This run uses the ASAP7 PDK with modified .lib files. The gates' delay, capacitance and power values were changed, so the results differ from those of the original ASAP7. The other PDK files (.lef, .gds, wire RC) are unchanged.

`src/rtl/string_led_pkg.sv`:
```
// Shared state encoding, pixel width and default 40 MHz timing for the
// string LED serializer.
package string_led_pkg;

   typedef enum logic [1:0] {
      IDLE  = 2'd0,
      BIT   = 2'd1,
      LATCH = 2'd2
   } state_e;

   localparam int unsigned PIXEL_W  = 24;
   localparam int unsigned BITCNT_W = $clog2(PIXEL_W);

   localparam int unsigned T0H_DEF    = 14;
   localparam int unsigned T1H_DEF    = 28;
   localparam int unsigned PERIOD_DEF = 50;
   localparam int unsigned LATCH_DEF  = 12000;

endpackage

```
`src/rtl/string_led_bit_timer.sv`:
```
// Per-bit cycle counter: end-of-period strobe and the high-time compare
// that shapes each NRZ bit.
module string_led_bit_timer #(
   parameter int unsigned CNT_W = 8
) (
   input  logic             clk_i,
   input  logic             rst_i,
   input  logic             run_i,
   input  logic [CNT_W-1:0] period_i,
   input  logic [CNT_W-1:0] th_i,
   output logic             end_o,
   output logic             hi_o
);

   logic [CNT_W-1:0] cnt_q, cnt_d;

   // Counter idles at zero so every entry into BIT starts a fresh period.
   always_comb begin
      end_o = run_i && (cnt_q == (period_i - CNT_W'(1)));
      hi_o  = (cnt_q < th_i);
      cnt_d = (!run_i || end_o) ? '0 : (cnt_q + CNT_W'(1));
   end

   always_ff @(posedge clk_i or posedge rst_i) begin
      if (rst_i) cnt_q <= '0;
      else       cnt_q <= cnt_d;
   end

endmodule

```
`src/rtl/string_led_serializer.sv`:
```
// GRB pixel stream to WS2812-style single-wire NRZ serializer with
// runtime bit timing and a post-frame latch gap.
module string_led_serializer
   import string_led_pkg::*;
#(
   parameter int unsigned CNT_W   = 8,
   parameter int unsigned LATCH_W = 16
) (
   input  logic               wb_clk_i,
   input  logic               wb_rst_i,
   input  logic [CNT_W-1:0]   cfg_t0h,
   input  logic [CNT_W-1:0]   cfg_t1h,
   input  logic [CNT_W-1:0]   cfg_period,
   input  logic [LATCH_W-1:0] cfg_latch,
   input  logic               pix_valid,
   output logic               pix_ready,
   input  logic [PIXEL_W-1:0] pix_data,
   input  logic               pix_last,
   output logic               led_dout,
   output logic               busy,
   output logic               frame_done,
   output logic               underrun
);

   state_e               state_q, state_d;
   logic [PIXEL_W-1:0]   sh_q, sh_d;
   logic [BITCNT_W-1:0]  bit_cnt_q, bit_cnt_d;
   logic                 last_q, last_d;
   logic [CNT_W-1:0]     t0h_q, t0h_d, t1h_q, t1h_d, per_q, per_d;
   logic [LATCH_W-1:0]   lat_q, lat_d, lcnt_q, lcnt_d;
   logic                 led_q, led_d, done_q, done_d, urun_q, urun_d;

   logic                 bit_end, bit_hi;
   logic [CNT_W-1:0]     th_sel;

   assign th_sel = sh_q[PIXEL_W-1] ? t1h_q : t0h_q;

   string_led_bit_timer #(
      .CNT_W (CNT_W)
   ) u_timer (
      .clk_i    (wb_clk_i),
      .rst_i    (wb_rst_i),
      .run_i    (state_q == BIT),
      .period_i (per_q),
      .th_i     (th_sel),
      .end_o    (bit_end),
      .hi_o     (bit_hi)
   );

   always_comb begin
      state_d   = state_q;
      sh_d      = sh_q;
      bit_cnt_d = bit_cnt_q;
      last_d    = last_q;
      t0h_d     = t0h_q;
      t1h_d     = t1h_q;
      per_d     = per_q;
      lat_d     = lat_q;
      lcnt_d    = lcnt_q;
      led_d     = 1'b0;
      done_d    = 1'b0;
      urun_d    = 1'b0;
      pix_ready = 1'b0;
      unique case (state_q)
         IDLE: begin
            pix_ready = 1'b1;
            if (pix_valid) begin
               sh_d      = pix_data;
               bit_cnt_d = BITCNT_W'(PIXEL_W - 1);
               last_d    = pix_last;
               t0h_d     = cfg_t0h;
               t1h_d     = cfg_t1h;
               per_d     = (cfg_period < CNT_W'(2)) ? CNT_W'(2) : cfg_period;
               lat_d     = (cfg_latch == '0) ? LATCH_W'(1) : cfg_latch;
               state_d   = BIT;
            end
         end
         BIT: begin
            led_d = bit_hi;
            if (bit_end) begin
               if (bit_cnt_q != '0) begin
                  sh_d      = {sh_q[PIXEL_W-2:0], 1'b0};
                  bit_cnt_d = bit_cnt_q - BITCNT_W'(1);
               end else if (last_q) begin
                  lcnt_d  = '0;
                  state_d = LATCH;
               end else begin
                  // Hand-over slot: a pixel here continues with no gap cycle.
                  pix_ready = 1'b1;
                  if (pix_valid) begin
                     sh_d      = pix_data;
                     bit_cnt_d = BITCNT_W'(PIXEL_W - 1);
                     last_d    = pix_last;
                  end else begin
                     urun_d  = 1'b1;
                     state_d = IDLE;
                  end
               end
            end
         end
         LATCH: begin
            if (lcnt_q == (lat_q - LATCH_W'(1))) begin
               done_d  = 1'b1;
               state_d = IDLE;
            end else begin
               lcnt_d = lcnt_q + LATCH_W'(1);
            end
         end
         default: state_d = IDLE;
      endcase
   end

   always_ff @(posedge wb_clk_i or posedge wb_rst_i) begin
      if (wb_rst_i) begin
         state_q   <= IDLE;
         sh_q      <= '0;
         bit_cnt_q <= '0;
         last_q    <= 1'b0;
         t0h_q     <= '0;
         t1h_q     <= '0;
         per_q     <= CNT_W'(2);
         lat_q     <= LATCH_W'(1);
         lcnt_q    <= '0;
         led_q     <= 1'b0;
         done_q    <= 1'b0;
         urun_q    <= 1'b0;
      end else begin
         state_q   <= state_d;
         sh_q      <= sh_d;
         bit_cnt_q <= bit_cnt_d;
         last_q    <= last_d;
         t0h_q     <= t0h_d;
         t1h_q     <= t1h_d;
         per_q     <= per_d;
         lat_q     <= lat_d;
         lcnt_q    <= lcnt_d;
         led_q     <= led_d;
         done_q    <= done_d;
         urun_q    <= urun_d;
      end
   end

   assign led_dout   = led_q;
   assign busy       = (state_q != IDLE);
   assign frame_done = done_q;
   assign underrun   = urun_q;

endmodule

```
`config.mk`:
```
export PLATFORM = asap7
export DESIGN_NAME = string_led_serializer
export DESIGN_NICKNAME = d
export VERILOG_FILES = /design/src/rtl/string_led_pkg.sv /design/src/rtl/string_led_bit_timer.sv /design/src/rtl/string_led_serializer.sv
export SDC_FILE = /design/constraint.sdc
export NUM_CORES = 1
export LEC_CHECK = 0
export ABC_CLOCK_PERIOD_IN_PS = 750
export BUFFER_PORTS_ARGS = -buffer_cell BUFx2_ASAP7_75t_R
export CORE_ASPECT_RATIO = 2
export CORE_MARGIN = 1.2
export CORE_UTILIZATION = 49
export CORNER = TC
export CTS_CLUSTER_DIAMETER = 50
export DETAILED_ROUTE_END_ITERATION = 8
export PLACE_DENSITY = 0.77
export SKIP_CTS_REPAIR_TIMING = 1
export SYNTH_ARGS = -nofsm -noshare
export SYNTH_HDL_FRONTEND = slang
export SYNTH_SLANG_ARGS = --single-unit
export TC_NLDM_LIB_FILES = /design/modified/asap7sc7p5t_AO_RVT_TT_nldm_211120.lib /design/modified/asap7sc7p5t_INVBUF_RVT_TT_nldm_220122.lib /design/modified/asap7sc7p5t_OA_RVT_TT_nldm_211120.lib /design/modified/asap7sc7p5t_SIMPLE_RVT_TT_nldm_211120.lib /design/modified/asap7sc7p5t_SEQ_RVT_TT_nldm_220123.lib
```
`constraint.sdc`:
```
# times in ps, capacitances in fF
create_clock -name wb_clk_i -period 750 [get_ports wb_clk_i]
set_input_delay 225 -clock wb_clk_i [delete_from_list [all_inputs] [get_ports wb_clk_i]]
set_output_delay 225 -clock wb_clk_i [all_outputs]
set_load 2 [all_outputs]
```
`asap7_excerpts/config.mk`:
```
# Some lines of asap7/config.mk
# A value set with ?= is a default, which the design's own settings replace.
export DONT_USE_CELLS          = *x1p*_ASAP7* *xp*_ASAP7*
export DONT_USE_CELLS          += SDF* ICG*
export IO_PLACER_H             ?= M4
export IO_PLACER_V             ?= M5
export PLACE_DENSITY ?= 0.60
export MIN_ROUTING_LAYER       ?= M2
export MIN_CLK_ROUTING_LAYER   ?= M4
export MAX_ROUTING_LAYER       ?= M7
```
`asap7_excerpts/tech.lef`:
```
# Some lines of asap7/lef/asap7_tech_1x_201209.lef
LAYER M1
  TYPE ROUTING ;
  DIRECTION VERTICAL ;
  PITCH 0.036 ;
  WIDTH 0.018 ;
END M1
LAYER M2
  TYPE ROUTING ;
  DIRECTION HORIZONTAL ;
  WIDTH 0.018 ;
  PITCH 0.045 0.036 ;
END M2
LAYER M3
  TYPE ROUTING ;
  DIRECTION VERTICAL ;
  PITCH 0.036 ;
  WIDTH 0.018 ;
END M3
LAYER M4
  TYPE ROUTING ;
  DIRECTION HORIZONTAL ;
  PITCH 0.048 ;
  WIDTH 0.024 ;
END M4
LAYER M5
  TYPE ROUTING ;
  DIRECTION VERTICAL ;
  PITCH 0.048 ;
  WIDTH 0.024 ;
END M5
LAYER M6
  TYPE ROUTING ;
  DIRECTION HORIZONTAL ;
  PITCH 0.064 ;
  WIDTH 0.032 ;
END M6
LAYER M7
  TYPE ROUTING ;
  DIRECTION VERTICAL ;
  PITCH 0.064 ;
  WIDTH 0.032 ;
  TYPE ROUTING ;
  DIRECTION VERTICAL ;
END M7
# Some lines of asap7/lef/asap7sc7p5t_28_R_1x_220121a.lef
SITE asap7sc7p5t
  CLASS CORE ;
  SIZE 0.054 BY 0.270 ;
END asap7sc7p5t
```
`asap7_excerpts/setRC.tcl`:
```
# Some lines of asap7/setRC.tcl
# Resistance in kohm and capacitance in fF, per um of wire. Final timing uses extracted values instead.
set_layer_rc -layer M2 -resistance 4.62311E-02 -capacitance 1.84542E-01
set_layer_rc -layer M3 -resistance 3.63251E-02 -capacitance 1.53955E-01
set_layer_rc -layer M4 -resistance 2.03083E-02 -capacitance 1.89434E-01
set_layer_rc -layer M5 -resistance 1.93005E-02 -capacitance 1.71593E-01
set_layer_rc -layer M6 -resistance 1.18619E-02 -capacitance 1.76146E-01
set_layer_rc -layer M7 -resistance 1.25311E-02 -capacitance 1.47030E-01
set_wire_rc -signal -resistance 3.23151E-02 -capacitance 1.73323E-01
set_wire_rc -clock -resistance 5.13971E-02 -capacitance 1.44549E-01
```
`asap7_excerpts/modified/cells.lib`:
```
/* modified .lib: these are not the original PDK's values */
/* Excerpt of the modified library that the flow read. Cells: for some kinds of gate, the type with
   the most instances after synthesis of run 1. Some cells of the worst setup path after layout of
   run 1 are included. Delay tables are given for some arcs of that path, cut to the rows and
   columns near its slews and loads. Of an arc's conditions, only those that set its delay on the
   path are kept. Further tables are examples, with their first few index points only. All files
   have the units and conditions of the first. Everything else is left out. */
/* /design/modified/asap7sc7p5t_AO_RVT_TT_nldm_211120.lib (modified) */
library (asap7sc7p5t_AO_RVT_TT_nldm_211120) {
  delay_model : table_lookup;
  capacitive_load_unit (1,ff);
  leakage_power_unit : "1pW";
  time_unit : "1ps";
  voltage_unit : "1V";
  input_threshold_pct_fall : 50;
  input_threshold_pct_rise : 50;
  nom_voltage : 0.7;
  output_threshold_pct_fall : 50;
  output_threshold_pct_rise : 50;
  slew_lower_threshold_pct_fall : 10;
  slew_lower_threshold_pct_rise : 10;
  slew_upper_threshold_pct_fall : 90;
  slew_upper_threshold_pct_rise : 90;
  lu_table_template (delay_template_7x7_x1) {
    variable_1 : input_net_transition;
    variable_2 : total_output_net_capacitance;
  }
  cell (AO21x1_ASAP7_75t_R) {
    area : 0.08748;
    leakage_power () {
      value : 100.706;
    }
    pin (Y) {
      direction : output;
      function : "(A1 * A2) + (B)";
      max_capacitance : 46.08;
    }
    pin (A1) {
      direction : input;
      capacitance : 0.45594;
    }
    pin (A2) {
      direction : input;
      capacitance : 0.467416;
    }
    pin (B) {
      direction : input;
      capacitance : 0.468004;
    }
  }
  cell (AOI211x1_ASAP7_75t_R) {
    area : 0.17496;
    pin (Y) {
      direction : output;
      function : "(!A1 * !B * !C) + (!A2 * !B * !C)";
      max_capacitance : 46.08;
      timing () {
        related_pin : "B";
        timing_sense : negative_unate;
        timing_type : combinational;
        when : "(!A1 * A2 * !C)";
        cell_rise (delay_template_7x7_x1) {
          index_1 ("20, 40");
          index_2 ("1.44, 2.88, 5.76");
          values ( \
            "23.1103, 32.3745, 50.7296", \
            "27.9043, 37.9403, 56.3991" \
          );
        }
      }
    }
    pin (A1) {
      direction : input;
      capacitance : 0.673509;
    }
    pin (A2) {
      direction : input;
      capacitance : 0.742148;
    }
    pin (B) {
      direction : input;
      capacitance : 0.722151;
    }
    pin (C) {
      direction : input;
      capacitance : 0.790636;
    }
  }
}
/* /design/modified/asap7sc7p5t_INVBUF_RVT_TT_nldm_220122.lib (modified) */
library (asap7sc7p5t_INVBUF_RVT_TT_nldm_211120) {
  lu_table_template (delay_template_7x7_x1) {
    variable_1 : input_net_transition;
    variable_2 : total_output_net_capacitance;
  }
  cell (BUFx2_ASAP7_75t_R) {
    area : 0.0729;
    leakage_power () {
      value : 122.783;
    }
    pin (Y) {
      direction : output;
      function : "A";
      max_capacitance : 92.16;
      timing () {
        related_pin : "A";
        timing_sense : positive_unate;
        timing_type : combinational;
        cell_rise (delay_template_7x7_x1) {
          index_1 ("5, 10, 20, 40");
          index_2 ("1.44, 2.88, 5.76");
          values ( \
            "28.4509, 34.0212, 44.0589", \
            "31.4374, 36.8907, 47.1123", \
            "36.8648, 42.3549, 52.3483", \
            "45.8643, 51.5264, 61.624" \
          );
        }
      }
    }
    pin (A) {
      direction : input;
      capacitance : 0.475508;
    }
  }
  cell (INVx1_ASAP7_75t_R) {
    area : 0.04374;
    leakage_power () {
      value : 77.7614;
    }
    pin (Y) {
      direction : output;
      function : "!A";
      max_capacitance : 46.08;
      timing () {
        related_pin : "A";
        timing_sense : negative_unate;
        timing_type : combinational;
        cell_rise (delay_template_7x7_x1) {
          index_1 ("5, 10, 20");
          index_2 ("0.72, 1.44, 2.88");
          values ( \
            "10.7752, 15.3524, 24.2978", \
            "13.571, 18.1208, 27.0081", \
            "18.0854, 23.819, 33.0168" \
          );
        }
      }
    }
    pin (A) {
      direction : input;
      capacitance : 0.638526;
    }
  }
}
/* /design/modified/asap7sc7p5t_OA_RVT_TT_nldm_211120.lib (modified) */
library (asap7sc7p5t_OA_RVT_TT_nldm_211120) {
  lu_table_template (delay_template_7x7_x1) {
    variable_1 : input_net_transition;
    variable_2 : total_output_net_capacitance;
  }
  power_lut_template (power_template_7x7_x1) {
    variable_1 : input_transition_time;
    variable_2 : total_output_net_capacitance;
  }
  cell (OA21x2_ASAP7_75t_R) {
    area : 0.10206;
    leakage_power () {
      value : 152.927;
    }
    pin (Y) {
      direction : output;
      function : "(A1 * B) + (A2 * B)";
      max_capacitance : 92.16;
      timing () {
        related_pin : "A1";
        timing_sense : positive_unate;
        timing_type : combinational;
        cell_rise (delay_template_7x7_x1) {
          index_1 ("5, 10, 20");
          index_2 ("1.44, 2.88");
          values ( \
            "28.3971, 33.3621", \
            "30.4447, 35.4063", \
            "34.9013, 39.7876" \
          );
        }
      }
      internal_power () {
        related_pin : "B";
        when : "(!A1 * A2)";
        rise_power (power_template_7x7_x1) {
          index_1 ("5, 10");
          index_2 ("1.44, 2.88");
          values ( \
            "0.0823834, 0.0863645", \
            "0.080627, 0.0844882" \
          );
        }
      }
    }
    pin (A1) {
      direction : input;
      capacitance : 0.621246;
    }
    pin (A2) {
      direction : input;
      capacitance : 0.655078;
    }
    pin (B) {
      direction : input;
      capacitance : 0.641372;
    }
  }
}
/* /design/modified/asap7sc7p5t_SIMPLE_RVT_TT_nldm_211120.lib (modified) */
library (asap7sc7p5t_SIMPLE_RVT_TT_nldm_211120) {
  lu_table_template (delay_template_7x7_x1) {
    variable_1 : input_net_transition;
    variable_2 : total_output_net_capacitance;
  }
  power_lut_template (power_template_7x7_x1) {
    variable_1 : input_transition_time;
    variable_2 : total_output_net_capacitance;
  }
  cell (AND3x1_ASAP7_75t_R) {
    area : 0.08748;
    leakage_power () {
      value : 165.246;
    }
    pin (Y) {
      direction : output;
      function : "(A * B * C)";
      max_capacitance : 46.08;
    }
    pin (A) {
      direction : input;
      capacitance : 0.442316;
    }
    pin (B) {
      direction : input;
      capacitance : 0.414761;
    }
    pin (C) {
      direction : input;
      capacitance : 0.414217;
    }
  }
  cell (AND4x1_ASAP7_75t_R) {
    area : 0.10206;
    pin (Y) {
      direction : output;
      function : "(A * B * C * D)";
      max_capacitance : 46.08;
      timing () {
        related_pin : "A";
        timing_sense : positive_unate;
        timing_type : combinational;
        cell_rise (delay_template_7x7_x1) {
          index_1 ("40, 80");
          index_2 ("0.72, 1.44, 2.88");
          values ( \
            "46.6561, 52.1948, 61.4126", \
            "56.1527, 61.72, 71.145" \
          );
        }
      }
    }
    pin (A) {
      direction : input;
      capacitance : 0.445965;
    }
    pin (B) {
      direction : input;
      capacitance : 0.414391;
    }
    pin (C) {
      direction : input;
      capacitance : 0.411978;
    }
    pin (D) {
      direction : input;
      capacitance : 0.425834;
    }
  }
  cell (MAJx2_ASAP7_75t_R) {
    area : 0.13122;
    leakage_power () {
      value : 153.38;
    }
    pin (Y) {
      direction : output;
      function : "(A * B) + (A * C) + (B * C)";
      max_capacitance : 92.16;
      timing () {
        related_pin : "A";
        timing_sense : positive_unate;
        timing_type : combinational;
        cell_rise (delay_template_7x7_x1) {
          index_1 ("5, 10");
          index_2 ("1.44, 2.88");
          values ( \
            "19.8439, 23.3652", \
            "21.1947, 24.709" \
          );
        }
      }
    }
    pin (A) {
      direction : input;
      capacitance : 0.627499;
    }
    pin (B) {
      direction : input;
      capacitance : 1.1841;
    }
    pin (C) {
      direction : input;
      capacitance : 1.00696;
    }
  }
  cell (NAND2x1_ASAP7_75t_R) {
    area : 0.08748;
    leakage_power () {
      value : 99.4467;
    }
    pin (Y) {
      direction : output;
      function : "(!A) + (!B)";
      max_capacitance : 46.08;
      timing () {
        related_pin : "A";
        timing_sense : negative_unate;
        timing_type : combinational;
        cell_rise (delay_template_7x7_x1) {
          index_1 ("5, 10");
          index_2 ("0.72, 1.44, 2.88");
          values ( \
            "10.3771, 13.3413, 19.1228", \
            "12.0925, 15.154, 20.9162" \
          );
        }
      }
      internal_power () {
        related_pin : "B";
        rise_power (power_template_7x7_x1) {
          index_1 ("5, 10, 20");
          index_2 ("0.72, 1.44");
          values ( \
            "0.0969475, 0.100804", \
            "0.0931335, 0.096155", \
            "0.0893605, 0.0916595" \
          );
        }
      }
    }
    pin (A) {
      direction : input;
      capacitance : 0.722834;
    }
    pin (B) {
      direction : input;
      capacitance : 0.722942;
    }
  }
  cell (NOR2x1_ASAP7_75t_R) {
    area : 0.08748;
    leakage_power () {
      value : 104.22;
    }
    pin (Y) {
      direction : output;
      function : "(!A * !B)";
      max_capacitance : 46.08;
      timing () {
        related_pin : "A";
        timing_sense : negative_unate;
        timing_type : combinational;
        cell_rise (delay_template_7x7_x1) {
          index_1 ("5, 10, 20");
          index_2 ("0.72, 1.44");
          values ( \
            "10.9205, 14.2217", \
            "12.6897, 16.017", \
            "15.4987, 19.2011" \
          );
        }
      }
    }
    pin (A) {
      direction : input;
      capacitance : 0.86117;
    }
    pin (B) {
      direction : input;
      capacitance : 0.874775;
    }
  }
  cell (OR3x1_ASAP7_75t_R) {
    area : 0.08748;
    leakage_power () {
      value : 156.083;
    }
    pin (Y) {
      direction : output;
      function : "(A) + (B) + (C)";
      max_capacitance : 46.08;
    }
    pin (A) {
      direction : input;
      capacitance : 0.455462;
    }
    pin (B) {
      direction : input;
      capacitance : 0.425858;
    }
    pin (C) {
      direction : input;
      capacitance : 0.426078;
    }
  }
  cell (OR5x1_ASAP7_75t_R) {
    area : 0.11664;
    pin (Y) {
      direction : output;
      function : "(A) + (B) + (C) + (D) + (E)";
      max_capacitance : 46.08;
      timing () {
        related_pin : "E";
        timing_sense : positive_unate;
        timing_type : combinational;
        cell_fall (delay_template_7x7_x1) {
          index_1 ("10, 20");
          index_2 ("0.72, 1.44");
          values ( \
            "58.1626, 63.8137", \
            "60.5185, 66.1761" \
          );
        }
      }
    }
    pin (A) {
      direction : input;
      capacitance : 0.397829;
    }
    pin (B) {
      direction : input;
      capacitance : 0.361644;
    }
    pin (C) {
      direction : input;
      capacitance : 0.360365;
    }
    pin (D) {
      direction : input;
      capacitance : 0.36085;
    }
    pin (E) {
      direction : input;
      capacitance : 0.389577;
    }
  }
  cell (TIEHIx1_ASAP7_75t_R) {
    area : 0.04374;
    leakage_power () {
      value : 1.0522;
    }
    pin (H) {
      direction : output;
      function : "1";
    }
  }
  cell (XNOR2x2_ASAP7_75t_R) {
    area : 0.16038;
    leakage_power () {
      value : 387.921;
    }
    pin (Y) {
      direction : output;
      function : "(A * B) + (!A * !B)";
      max_capacitance : 92.16;
      timing () {
        related_pin : "A";
        timing_sense : negative_unate;
        timing_type : combinational;
        when : "!B";
        cell_fall (delay_template_7x7_x1) {
          index_1 ("20, 40");
          index_2 ("1.44, 2.88");
          values ( \
            "45.4763, 49.7428", \
            "50.9764, 55.2485" \
          );
        }
      }
    }
    pin (A) {
      direction : input;
      capacitance : 0.797577;
    }
    pin (B) {
      direction : input;
      capacitance : 0.771085;
    }
  }
}
/* /design/modified/asap7sc7p5t_SEQ_RVT_TT_nldm_220123.lib (modified) */
library (asap7sc7p5t_SEQ_RVT_TT_nldm_220123) {
  lu_table_template (delay_template_7x7) {
    variable_1 : input_net_transition;
    variable_2 : total_output_net_capacitance;
  }
  power_lut_template (passive_power_template_7x1) {
    variable_1 : input_transition_time;
  }
  cell (DFFASRHQNx1_ASAP7_75t_R) {
    area : 0.37908;
    leakage_power () {
      value : 294.326;
    }
    pin (QN) {
      direction : output;
      function : "IQN";
      max_capacitance : 46.08;
      timing () {
        related_pin : "CLK";
        timing_sense : non_unate;
        timing_type : rising_edge;
        cell_rise (delay_template_7x7) {
          index_1 ("40, 80, 160");
          index_2 ("2.88, 5.76, 11.52");
          values ( \
            "81.7214, 96.9571, 123.174", \
            "90.2561, 105.492, 131.728", \
            "101.849, 117.087, 143.271" \
          );
        }
      }
    }
    pin (CLK) {
      direction : input;
      capacitance : 0.439754;
      internal_power () {
        when : "(!D * !RESETN * !SETN * !QN)";
        rise_power (passive_power_template_7x1) {
          index_1 ("5, 10, 20");
          values ( \
            "0.234972, 0.232415, 0.228121" \
          );
        }
      }
    }
    pin (D) {
      direction : input;
      capacitance : 0.533595;
    }
    pin (RESETN) {
      direction : input;
      capacitance : 0.7028;
    }
    pin (SETN) {
      direction : input;
      capacitance : 1.02548;
    }
    ff (IQN,IQNN) {
      clear : "!SETN";
      clocked_on : "CLK";
      next_state : "!D";
      preset : "!RESETN";
    }
  }
}
```
The following results are with the modified .lib, not the original.
**Use of the excerpt's cells after synthesis of run 1**

Instances and area:

| library cell | number | area of all instances (um^2) |
|---|---|---|
| DFFASRHQNx1 | 99 | 37.529 |
| INVx1 | 75 | 3.280 |
| NAND2x1 | 58 | 5.074 |
| OA21x2 | 50 | 5.103 |
| AO21x1 | 36 | 3.149 |
| BUFx2 | 32 | 2.333 |
| AND3x1 | 30 | 2.624 |
| XNOR2x2 | 17 | 2.726 |
| OR3x1 | 14 | 1.225 |
| NOR2x1 | 11 | 0.962 |
| AND4x1 | 9 | 0.919 |
| OR5x1 | 8 | 0.933 |
| AOI211x1 | 5 | 0.875 |
| MAJx2 | 3 | 0.394 |
| TIEHIx1 | 1 | 0.044 |
| types not in the excerpt (25) | 147 | 18.094 |
| total | 595 | 85.264 |

**Cell delays on the worst setup path of the routed design of run 1**

With extracted wires. A load is pins plus wire; the timer also models wire resistance, so a delay can differ from the table's value at that load.

- Kind: reg-to-output
- Launch clock arrival: 111.8 ps

Arc by arc:

| library cell | timing arc | transitions | wire delay to the input (ps) | input transition (ps) | fanout | load capacitance (fF) | arc delay (ps) |
|---|---|---|---|---|---|---|---|
| DFFASRHQNx1 | CLK to QN | rise to rise | 0.0 | 44.3 | 6 | 4.26 | 89.8 |
| AND4x1 | A to Y | rise to rise | 0.2 | 56.8 | 1 | 0.93 | 52.2 |
| XNOR2x2 | A to Y | rise to fall | 0.1 | 22.5 | 1 | 0.64 | 43.8 |
| OR5x1 | E to Y | fall to fall | 0.1 | 10.8 | 2 | 1.40 | 63.6 |
| AOI211x1 | B to Y | fall to rise | 0.1 | 26.7 | 4 | 2.52 | 31.7 |
| AND3x1 | C to Y | rise to rise | 0.4 | 48.2 | 2 | 1.65 | 45.6 |
| AO21x1 | A2 to Y | rise to rise | 0.2 | 28.8 | 1 | 1.17 | 27.5 |
| BUFx2 | A to Y | rise to rise | 0.2 | 16.9 | 1 | 2.12 | 37.7 |

- Arrival time: 505.2 ps
- Data required time: 525.0 ps
- Setup slack: 19.8 ps

The following results are with the modified .lib, not the original.
==> flow_summary.ini, run 1 <==
[run_status]
status = finished clean

[critical_path]
max_stage_delay_ps = 90
reg2reg_to = sh_q[5]$_DFFE_PP0P_
worstPathCellList = AND4x1 -> XNOR2x2 -> OR5x1 -> AOI211x1 -> AND3x1 -> AO21x1 -> BUFx2
cp_slowest_cell = DFFASRHQNx1
crit_type = flip-flop to output pin
cp.arrival_ps = 505
ff2ff_path_depth = 9
crit_fanout = 6
critical_path_required_ps = 525
r2r_start = per_q[0]$_DFFE_PP0P_
endpoint_kind = output pin
rrSetupSlack_ps = 151
cp-start-kind = flip-flop

[min_path]
hold_class = flip-flop to flip-flop
min_from = sh_q[13]$_DFFE_PP0P_
hold_depth = 1
holdPathEnd = sh_q[13]$_DFFE_PP0P_

[timing]
clock_skew_ps = 9.807
fmax_mhz = 1369
setup_viol = 0
timing.final.crit_share = 0.9736
relSlewSlack = 0.3756
hold_viol_final = 0
rsz0062_at_grt = no
fin_setup_tns_ps = 0
setup_ws_ps = 19.80
period_minus_slack_ps = 730.2
drv_slew = 0
worst_slew_pin_slew_ps = 199.8

[placed_design]
place_ws_ps = 134.4
io_buffers = 72
dp_hpwl_um = 1337
gp_congestion = 0.5572
dp_cells = 866

[power_and_ir_drop]
leakagePower_nw = 79.06
p_total_uw = 244.0
ir_worst_vdd_mv = 0.9427
power_density_nw_per_um2 = 2475

[grt]
grt_pass1_vias = 5834
grt_pass1_wl_um = 2773
grt_usage = 0.08635
grt-ovfl-total = 0
grt_max_degree = 57

[synth]
yosysWarningCount = 1
synth.top_cells.by_area = DFFASRHQNx1 (44%), OA21x2 (6.0%), NAND2x1 (6.0%)
synth_seq_area_share = 0.4402
synthFlopType = DFFASRHQNx1
ys_types = 40
async_reset_ff_frac = 1.000
synthCells = 595
synth_top_area_cell = DFFASRHQNx1
yosysTopAreaCellShare = 0.4402
synth_area_um2 = 85.26
ys_ff_latch = 99
syn_area_per_cell_um2 = 0.1433

[cells_and_area]
layout-drive-gt1-share = 0.2965
fin_cells = 888
syn_to_final_growth_pct = 15.61
antenna_cells = 0
final_cell_mix = DFFASRHQNx1 (99), TIEHIx1 (99), INVx1 (74)
nNetsFinal = 815

[floorplan]
coreArea_um2 = 169.5
die_y_um = 21.05
die_area_um2 = 246.9
start_util = 0.5029
fp-row-count = 68
die_x_um = 11.73
io_pins = 73

[drt]
drtAntennaViolNets = 0
wl_per_cell_um = 1.947
drt_wl_total_um = 1729
drt_first_pass_iters = 4
drt_iter0_markers = 146
via_per_inst = 6.863
drc = 0
num_vias = 6094

[clock_tree]
htreeDepth = 3
clk_pin_slew_ps = 46
clock_latency_ps = 115
cts-buffers-inserted = 9
cts_tree = done
clock-root-buffer = BUFx4
cts_sinks = 99
cts_max_path_buffers = 2

[flow_run]
maxCapViolations = 0
sequential cells by signal, indices dropped and copies added, names as in the netlist:
register / count
bit_cnt_q: 5
frame_done: 1
last_q: 1
lat_q: 16
lcnt_q: 16
led_dout: 1
per_q: 8
sh_q: 24
state_q: 2
t0h_q: 8
t1h_q: 8
u_timer.cnt_q: 8
underrun: 1
cell type report:
| type | instances | area (um2) |
|---|---|---|
| clock buffers | 14 | 1.779 |
| clock inverters | 2 | 0.1458 |
| fillers | 919 | 70.96 |
| inverters | 76 | 3.412 |
| multi-input cells | 377 | 40.97 |
| flip-flops and latches | 99 | 37.53 |
| well taps | 136 | 3.966 |
| tie cells | 99 | 4.330 |
| repair buffers | 85 | 6.444 |
kinds of logic after synthesis:
logic type      share of synthesized area
simple gates                       0.1953
flops                              0.4402
compound gates                     0.2295
xor+xnor                          0.05113
other cells                     0.0005130
buf+inv                           0.07883
fa+ha+maj                        0.004617
worst max-delay path by stage:
stage               slack, ps                  from                    end  cells after the start
floorplan                 183             pix_valid  lat_q[10]$_DFFE_PP0P_                      7
global route                3  per_q[1]$_DFFE_PP1P_              pix_ready                      7
finish                     20  per_q[0]$_DFFE_PP0P_              pix_ready                      7
global placement          142  per_q[1]$_DFFE_PP1P_              pix_ready                      7
detailed placement        134  per_q[1]$_DFFE_PP1P_              pix_ready                      7
CTS                         2  per_q[1]$_DFFE_PP1P_              pix_ready                      7
through the flow:
| stage | hold WS (ps) | utilization | area (um2) |
|---|---|---|---|
| 3_5_place_dp | 59.62 | 0.5670 | 96.13 |
| 3_3_place_gp | 58.76 | 0.5670 | 96.13 |
| 5_1_grt | 59.77 | 0.5814 | 98.58 |
| 2_1_floorplan | 57.25 | - | 89.56 |
| 6_report | 58.30 | 0.5814 | 98.58 |
| 4_1_cts | 58.02 | 0.5783 | 98.05 |
critical path: cells and delay by family, from the launching register on:
kind                      cells  cell delay, ps
DFF                           1              90
AOI/OAI and AO/OA             2              59
xor gates and xnor gates      1              44
and+or+nand+nor               3             161
buffers and inverters         1              38
report_power, final:
group,switching [mW],internal (mW)
registers,0.0106,0.115
clock network,0.0488,0.0228
logic,0.0241,0.0229
total,0.0834,0.161
Yosys cell counts (12+ instances only):
library cell and number:
INVx1 75, NAND2x1 58, DFFASRHQNx1 99, AO21x1 36, OR2x2 12, AOI22x1 24
XNOR2x2 17, AND3x1 30, OR3x1 14, AO32x1 27, BUFx2 32, OA21x2 50
routing by layer:
metal  global-route usage  wire (um)
M3                 0.2042       1008
M5                0.03162         75
M7                      0          0
M6                      0          0
M4                0.02210        128
M2                 0.1572        517
(Power assumes the default switching activity.)
==> run 2: changes to the inputs <==
--- a/config.mk
+++ b/config.mk
@@ -7,13 +7,15 @@
 export LEC_CHECK = 0
 export ABC_CLOCK_PERIOD_IN_PS = 750
 export BUFFER_PORTS_ARGS = -buffer_cell BUFx2_ASAP7_75t_R
+export CELL_PAD_IN_SITES_DETAIL_PLACEMENT = 0
+export CELL_PAD_IN_SITES_GLOBAL_PLACEMENT = 1
 export CORE_ASPECT_RATIO = 2
 export CORE_MARGIN = 1.2
-export CORE_UTILIZATION = 49
+export CORE_UTILIZATION = 43
 export CORNER = TC
 export CTS_CLUSTER_DIAMETER = 50
 export DETAILED_ROUTE_END_ITERATION = 8
-export PLACE_DENSITY = 0.77
+export PLACE_DENSITY = 0.82
 export SKIP_CTS_REPAIR_TIMING = 1
 export SYNTH_ARGS = -nofsm -noshare
 export SYNTH_HDL_FRONTEND = slang
The following results are with the modified .lib, not the original.
==> run 2 against run 1 <==
Net effect:
- via count shrank 1.3%
- sequential share of layout area shrank 0.16 points
- fmax is 0.87% lower
- total power decreased by 0.83%
- count of clock-buffer cells in the layout down 1
- flip-flop and latch count unchanged
- first-iteration DRC count down 8.9%
- design area up 0.41%
- routed wire length is 1.2% higher
- critical endpoint unchanged
- final cell count rose by 1.2%
- global-route usage fell by 0.87 points
- critical path type unchanged
==> flow_summary.ini, run 2 (same netlist as run 1, synthesis figures left out) <==
[placed_design]
gp_congestion = 0.5554
place_ws_ps = 131.6
dp_hpwl_um = 1321
io_buffers = 72
placed_area_um2 = 96.56

[cells_and_area]
syn_to_final_growth_pct = 16.09
fin_util = 0.5082
design_area_um2 = 98.98
antenna_cells = 0
layout-drive-gt1-share = 0.2975
reg_top3 = sh_q x24, lat_q x16, lcnt_q x16
nNetsFinal = 816
largest-register = sh_q
largest_reg_flops = 24
final_cell_mix = DFFASRHQNx1 (99), TIEHIx1 (99), INVx1 (74)

[min_path]
holdPathEnd = sh_q[21]$_DFFE_PP0P_
hold_depth = 1
hold_class = flip-flop to flip-flop
min_from = sh_q[21]$_DFFE_PP0P_

[clock_tree]
cts_max_path_buffers = 2
clk_pin_slew_ps = 45
clock-root-buffer = BUFx4
clock_latency_ps = 118
cts_sinks = 99
cts-buffers-inserted = 9
cts_tree = done
htreeDepth = 3

[timing]
hold_viol_final = 0
drv_slew = 0
fmax_mhz = 1358
setup_ws_ps = 13.39
fin_setup_tns_ps = 0
setup_viol = 0
period_minus_slack_ps = 736.6
clock_skew_ps = 7.971
timing.final.crit_share = 0.9821
rsz0062_at_grt = yes
relSlewSlack = 0.2983
worst_slew_pin_slew_ps = 224.6

[floorplan]
start_util = 0.4378
die_y_um = 22.31
io_pins = 73
coreArea_um2 = 194.8
die_area_um2 = 275.7
die_x_um = 12.36
fp-row-count = 73

[run_status]
status = finished clean

[drt]
num_vias = 6017
wl_per_cell_um = 1.947
drc = 0
via_per_inst = 6.693
drt_first_pass_iters = 4
drt_iter0_markers = 133
drt_wl_total_um = 1750
drtAntennaViolNets = 0

[power_and_ir_drop]
netSwitchingPower_uw = 83.03
leakagePower_nw = 79.64
p_comb_frac = 0.191
p_sw_frac = 0.3431
internal_power_uw = 158.9
clock_power_share = 0.290
ir_worst_vdd_mv = 0.7937
power_density_nw_per_um2 = 2445
pwr-share-seq = 0.519

[critical_path]
crit_type = flip-flop to output pin
critPathMostFrequentCell = AOI211x1
cp_slowest_cell = DFFASRHQNx1
ff2ff_path_depth = 9
cp.arrival_ps = 512
endpoint_kind = output pin
critical_path_required_ps = 525
worstPathCellList = AND5x2 -> AOI211x1 -> OR5x1 -> AOI211x1 -> AND3x1 -> AO21x1 -> BUFx3
reg2reg_to = lcnt_q[11]$_DFFE_PP0P_
max_stage_delay_ps = 90
r2r_start = lat_q[0]$_DFFE_PP1P_
rrSetupSlack_ps = 190
crit_fanout = 6
cp-start-kind = flip-flop

[grt]
grt_max_degree = 60
grt_usage = 0.07763
grt_pass1_wl_um = 2786
grt_pass1_vias = 5722
grt-ovfl-total = 0

[flow_run]
maxCapViolations = 0
## run 2: cell types whose count changed in the layout (fill, tap and decap cells not counted), sizes merged
cell | previous run | this run
INV | 78 | 79
## run 2: worst max-delay path: cells and delay by family, from the launching register on
kind,cells,cell delay (ps)
and+or+nand+nor,3,180
AOI/OAI and AO/OA,3,89
DFF,1,90
buffers and inverters,1,34
## run 2: stage by stage
step,power [mW],std cells,hold WS [ps]
after global placement,0.1743,877,58.85
after global routing,0.2519,899,60.55
after floorplan,0.1684,693,57.25
after detailed placement,0.1755,877,59.38
final,0.2420,899,57.63
after CTS,0.2437,893,57.80
## run 2: worst max-delay path by stage
stage / startpoint / end / slack (ps) / cells past startpoint
after detailed placement: per_q[1]$_DFFE_PP1P_ / pix_ready / 132 / 7
after CTS: per_q[1]$_DFFE_PP1P_ / pix_ready / -7 / 7
after global placement: per_q[1]$_DFFE_PP1P_ / pix_ready / 137 / 7
after floorplan: pix_valid / lat_q[10]$_DFFE_PP0P_ / 183 / 7
final: per_q[0]$_DFFE_PP0P_ / pix_ready / 13 / 7
after global routing: per_q[0]$_DFFE_PP0P_ / pix_ready / -9 / 7
## run 2: layer usage
metal	share of wire	routed length, um	up-vias	GRT usage
M1	-	-	2278	-
M7	0	0	-	0
M4	0.068	119	52	0.02013
M6	0.0017	3	0	0
M5	0.039	68	2	0.02937
M2	0.32	568	3387	0.1509
M3	0.57	989	298	0.1747
## run 2: final cells by class
class	instances	area, um2
fill	1080	95.79
multi-input combinational	377	40.97
sequential	99	37.53
timing repair buffer	86	6.663
tie	99	4.330
tap	146	4.257
inverter	76	3.412
clock buffer	13	1.618
clock inverter	3	0.2041
## run 2: power groups by stage
| stage | Sequential [mW] | Combinational, mW | Clock, mW |
|---|---|---|---|
| after global placement | 0.129 | 0.0450 | 0 |
| after CTS | 0.125 | 0.0461 | 0.0722 |
| after floorplan | 0.128 | 0.0407 | 0 |
| after global routing | 0.126 | 0.0490 | 0.0766 |
| final | 0.125 | 0.0463 | 0.0702 |
| after detailed placement | 0.130 | 0.0459 | 0 |
==> run 3: changes to the inputs <==
--- a/config.mk
+++ b/config.mk
@@ -5,17 +5,16 @@
 export SDC_FILE = /design/constraint.sdc
 export NUM_CORES = 1
 export LEC_CHECK = 0
-export ABC_CLOCK_PERIOD_IN_PS = 750
 export BUFFER_PORTS_ARGS = -buffer_cell BUFx2_ASAP7_75t_R
 export CELL_PAD_IN_SITES_DETAIL_PLACEMENT = 0
 export CELL_PAD_IN_SITES_GLOBAL_PLACEMENT = 1
 export CORE_ASPECT_RATIO = 2
 export CORE_MARGIN = 1.2
-export CORE_UTILIZATION = 43
+export CORE_UTILIZATION = 48
 export CORNER = TC
 export CTS_CLUSTER_DIAMETER = 50
 export DETAILED_ROUTE_END_ITERATION = 8
-export PLACE_DENSITY = 0.82
+export PLACE_DENSITY = 0.86
 export SKIP_CTS_REPAIR_TIMING = 1
 export SYNTH_ARGS = -nofsm -noshare
 export SYNTH_HDL_FRONTEND = slang
==> constraint.sdc (replaced) <==
# times in ps, capacitances in fF
create_clock -name wb_clk_i -period 720 [get_ports wb_clk_i]
set_input_delay 216 -clock wb_clk_i [delete_from_list [all_inputs] [get_ports wb_clk_i]]
set_output_delay 216 -clock wb_clk_i [all_outputs]
set_load 2 [all_outputs]
The following results are with the modified .lib, not the original.
==> run 3 against run 2 <==
Net effect:
- the run now ends with negative setup slack unresolved
- count of clock-buffer cells in the layout is 1 lower
- total power is 1.8% higher
- combinational power increased by 4.8%
- sequential power increased by 5%
- register-to-register slack got worse by 54 ps
- critical path depth stayed put
- hold slack better by 1.2 ps
- routed wire length fell by 0.17%
- largest cell class unchanged
- highest routed layer is now M5
==> flow_summary.ini, run 3 (same netlist as run 1, synthesis figures left out) <==
[power_and_ir_drop]
ir_worst_vdd_mv = 1.023
leakagePower_nw = 78.72
power_density_nw_per_um2 = 2507
p_total_uw = 246.3

[run_status]
violations = negative setup slack
status = finished, violations left

[timing]
rsz0062_at_grt = yes
timing.final.crit_share = 1.018
worst_slew_pin_slew_ps = 236.1
period_minus_slack_ps = 732.8
drv_slew = 0
setup_ws_ps = -12.78
hold_ws_ps = 58.88
fmax_mhz = 1365
relSlewSlack = 0.2621
hold_viol_final = 0
clock_skew_ps = 8.402
setup_viol = 1
fin_setup_tns_ps = -12.78

[grt]
grt_max_degree = 56
grt-ovfl-total = 0
grt_pass1_wl_um = 2810
grt_usage = 0.08550
grt_pass1_vias = 5860

[cells_and_area]
syn_to_final_growth_pct = 15.24
reg_top3 = sh_q x24, lat_q x16, lcnt_q x16
layout-drive-gt1-share = 0.2965
nNetsFinal = 815
fin_util = 0.5645
final_cell_mix = DFFASRHQNx1 (99), TIEHIx1 (99), INVx1 (74)
design_area_um2 = 98.25
largest_reg_flops = 24
largest-register = sh_q
fin_cells = 890
antenna_cells = 0

[floorplan]
fp-row-count = 69
coreArea_um2 = 174.0
die_y_um = 21.25
die_area_um2 = 251.2
die_x_um = 11.82
io_pins = 73
start_util = 0.4899

[clock_tree]
clock_latency_ps = 116
htreeDepth = 3
clk_pin_slew_ps = 46
cts-buffers-inserted = 9
cts_max_path_buffers = 2
clock-root-buffer = BUFx4
cts_tree = done
cts_sinks = 99

[critical_path]
crit_fanout = 6
cp.arrival_ps = 517
endpoint_kind = output pin
crit_type = flip-flop to output pin
critical_path_required_ps = 504
cp-start-kind = flip-flop

[drt]
drt_first_pass_iters = 4
wl_m4_um = 116
drt_iter0_markers = 186
via_per_inst = 6.746
drc = 0
routedLengthm2_um = 549
num_vias = 6004
drtAntennaViolNets = 0
drt_wl_total_um = 1747
wl_m3_um = 1026
wl_per_cell_um = 1.963

[placed_design]
io_buffers = 72
gp_congestion = 0.5658
place_ws_ps = 104.6
dp_hpwl_um = 1332
placed_area_um2 = 96.24
dp_cells = 868

[flow_run]
maxCapViolations = 0

[min_path]
hold_class = flip-flop to flip-flop
-- run 3: changes by cell type in the layout (fill, tap and decap cells not counted), sizes merged --
cell	previous run	this run
INV	79	80
BUF	99	97
-- run 3: critical path, stage by stage, from the launching register on --
cell and delay [ps]:
DFFASRHQNx1 90, AND5x2 74, AOI211x1 26, OR5x1 63
AOI211x1 35, AND3x1 50, AO21x1 29, BUFx3 34
-- run 3: layout make-up --
class / instances / area [um2]
timing repair buffer: 85 / 6.517
clock buffer: 12 / 1.181
fill: 965 / 75.79
tap: 138 / 4.024
tie: 99 / 4.330
inverter: 76 / 3.412
sequential: 99 / 37.53
clock inverter: 4 / 0.2916
multi-input combinational: 377 / 40.97
-- run 3: path summary, 6_finish.rpt --
check	endpoint	cells after the start	start	slack (ps)
setup reg to reg	sh_q[14]$_DFFE_PP0P_	8	per_q[0]$_DFFE_PP0P_	137
min in group asynchronous	state_q[0]$_DFFE_PP0P_	2	wb_rst_i	147
hold / removal	sh_q[12]$_DFFE_PP0P_	1	sh_q[12]$_DFFE_PP0P_	59
setup / recovery	pix_ready	7	per_q[0]$_DFFE_PP0P_	-13
max in group asynchronous	sh_q[1]$_DFFE_PP0P_	3	wb_rst_i	428
hold reg to reg	sh_q[12]$_DFFE_PP0P_	1	sh_q[12]$_DFFE_PP0P_	59
-- run 3: metal layers --
metal / vias to the layer above / GRT usage / share of wire
M3: 305 / 0.2021 / 0.59
M7: - / 0 / 0
M2: 3378 / 0.1605 / 0.31
M5: 0 / 0.02610 / 0.031
M1: 2276 / - / -
M6: 0 / 0 / 0
M4: 45 / 0.02174 / 0.066
-- run 3: power by group --
part	leakage [nW]	internal [mW]	switching (mW)	total [mW]
clock	1.68	0.0157	0.0516	0.0673
sequential	18.5	0.120	0.0108	0.131
combinational	58.5	0.0238	0.0246	0.0485
total	78.7	0.159	0.0871	0.246
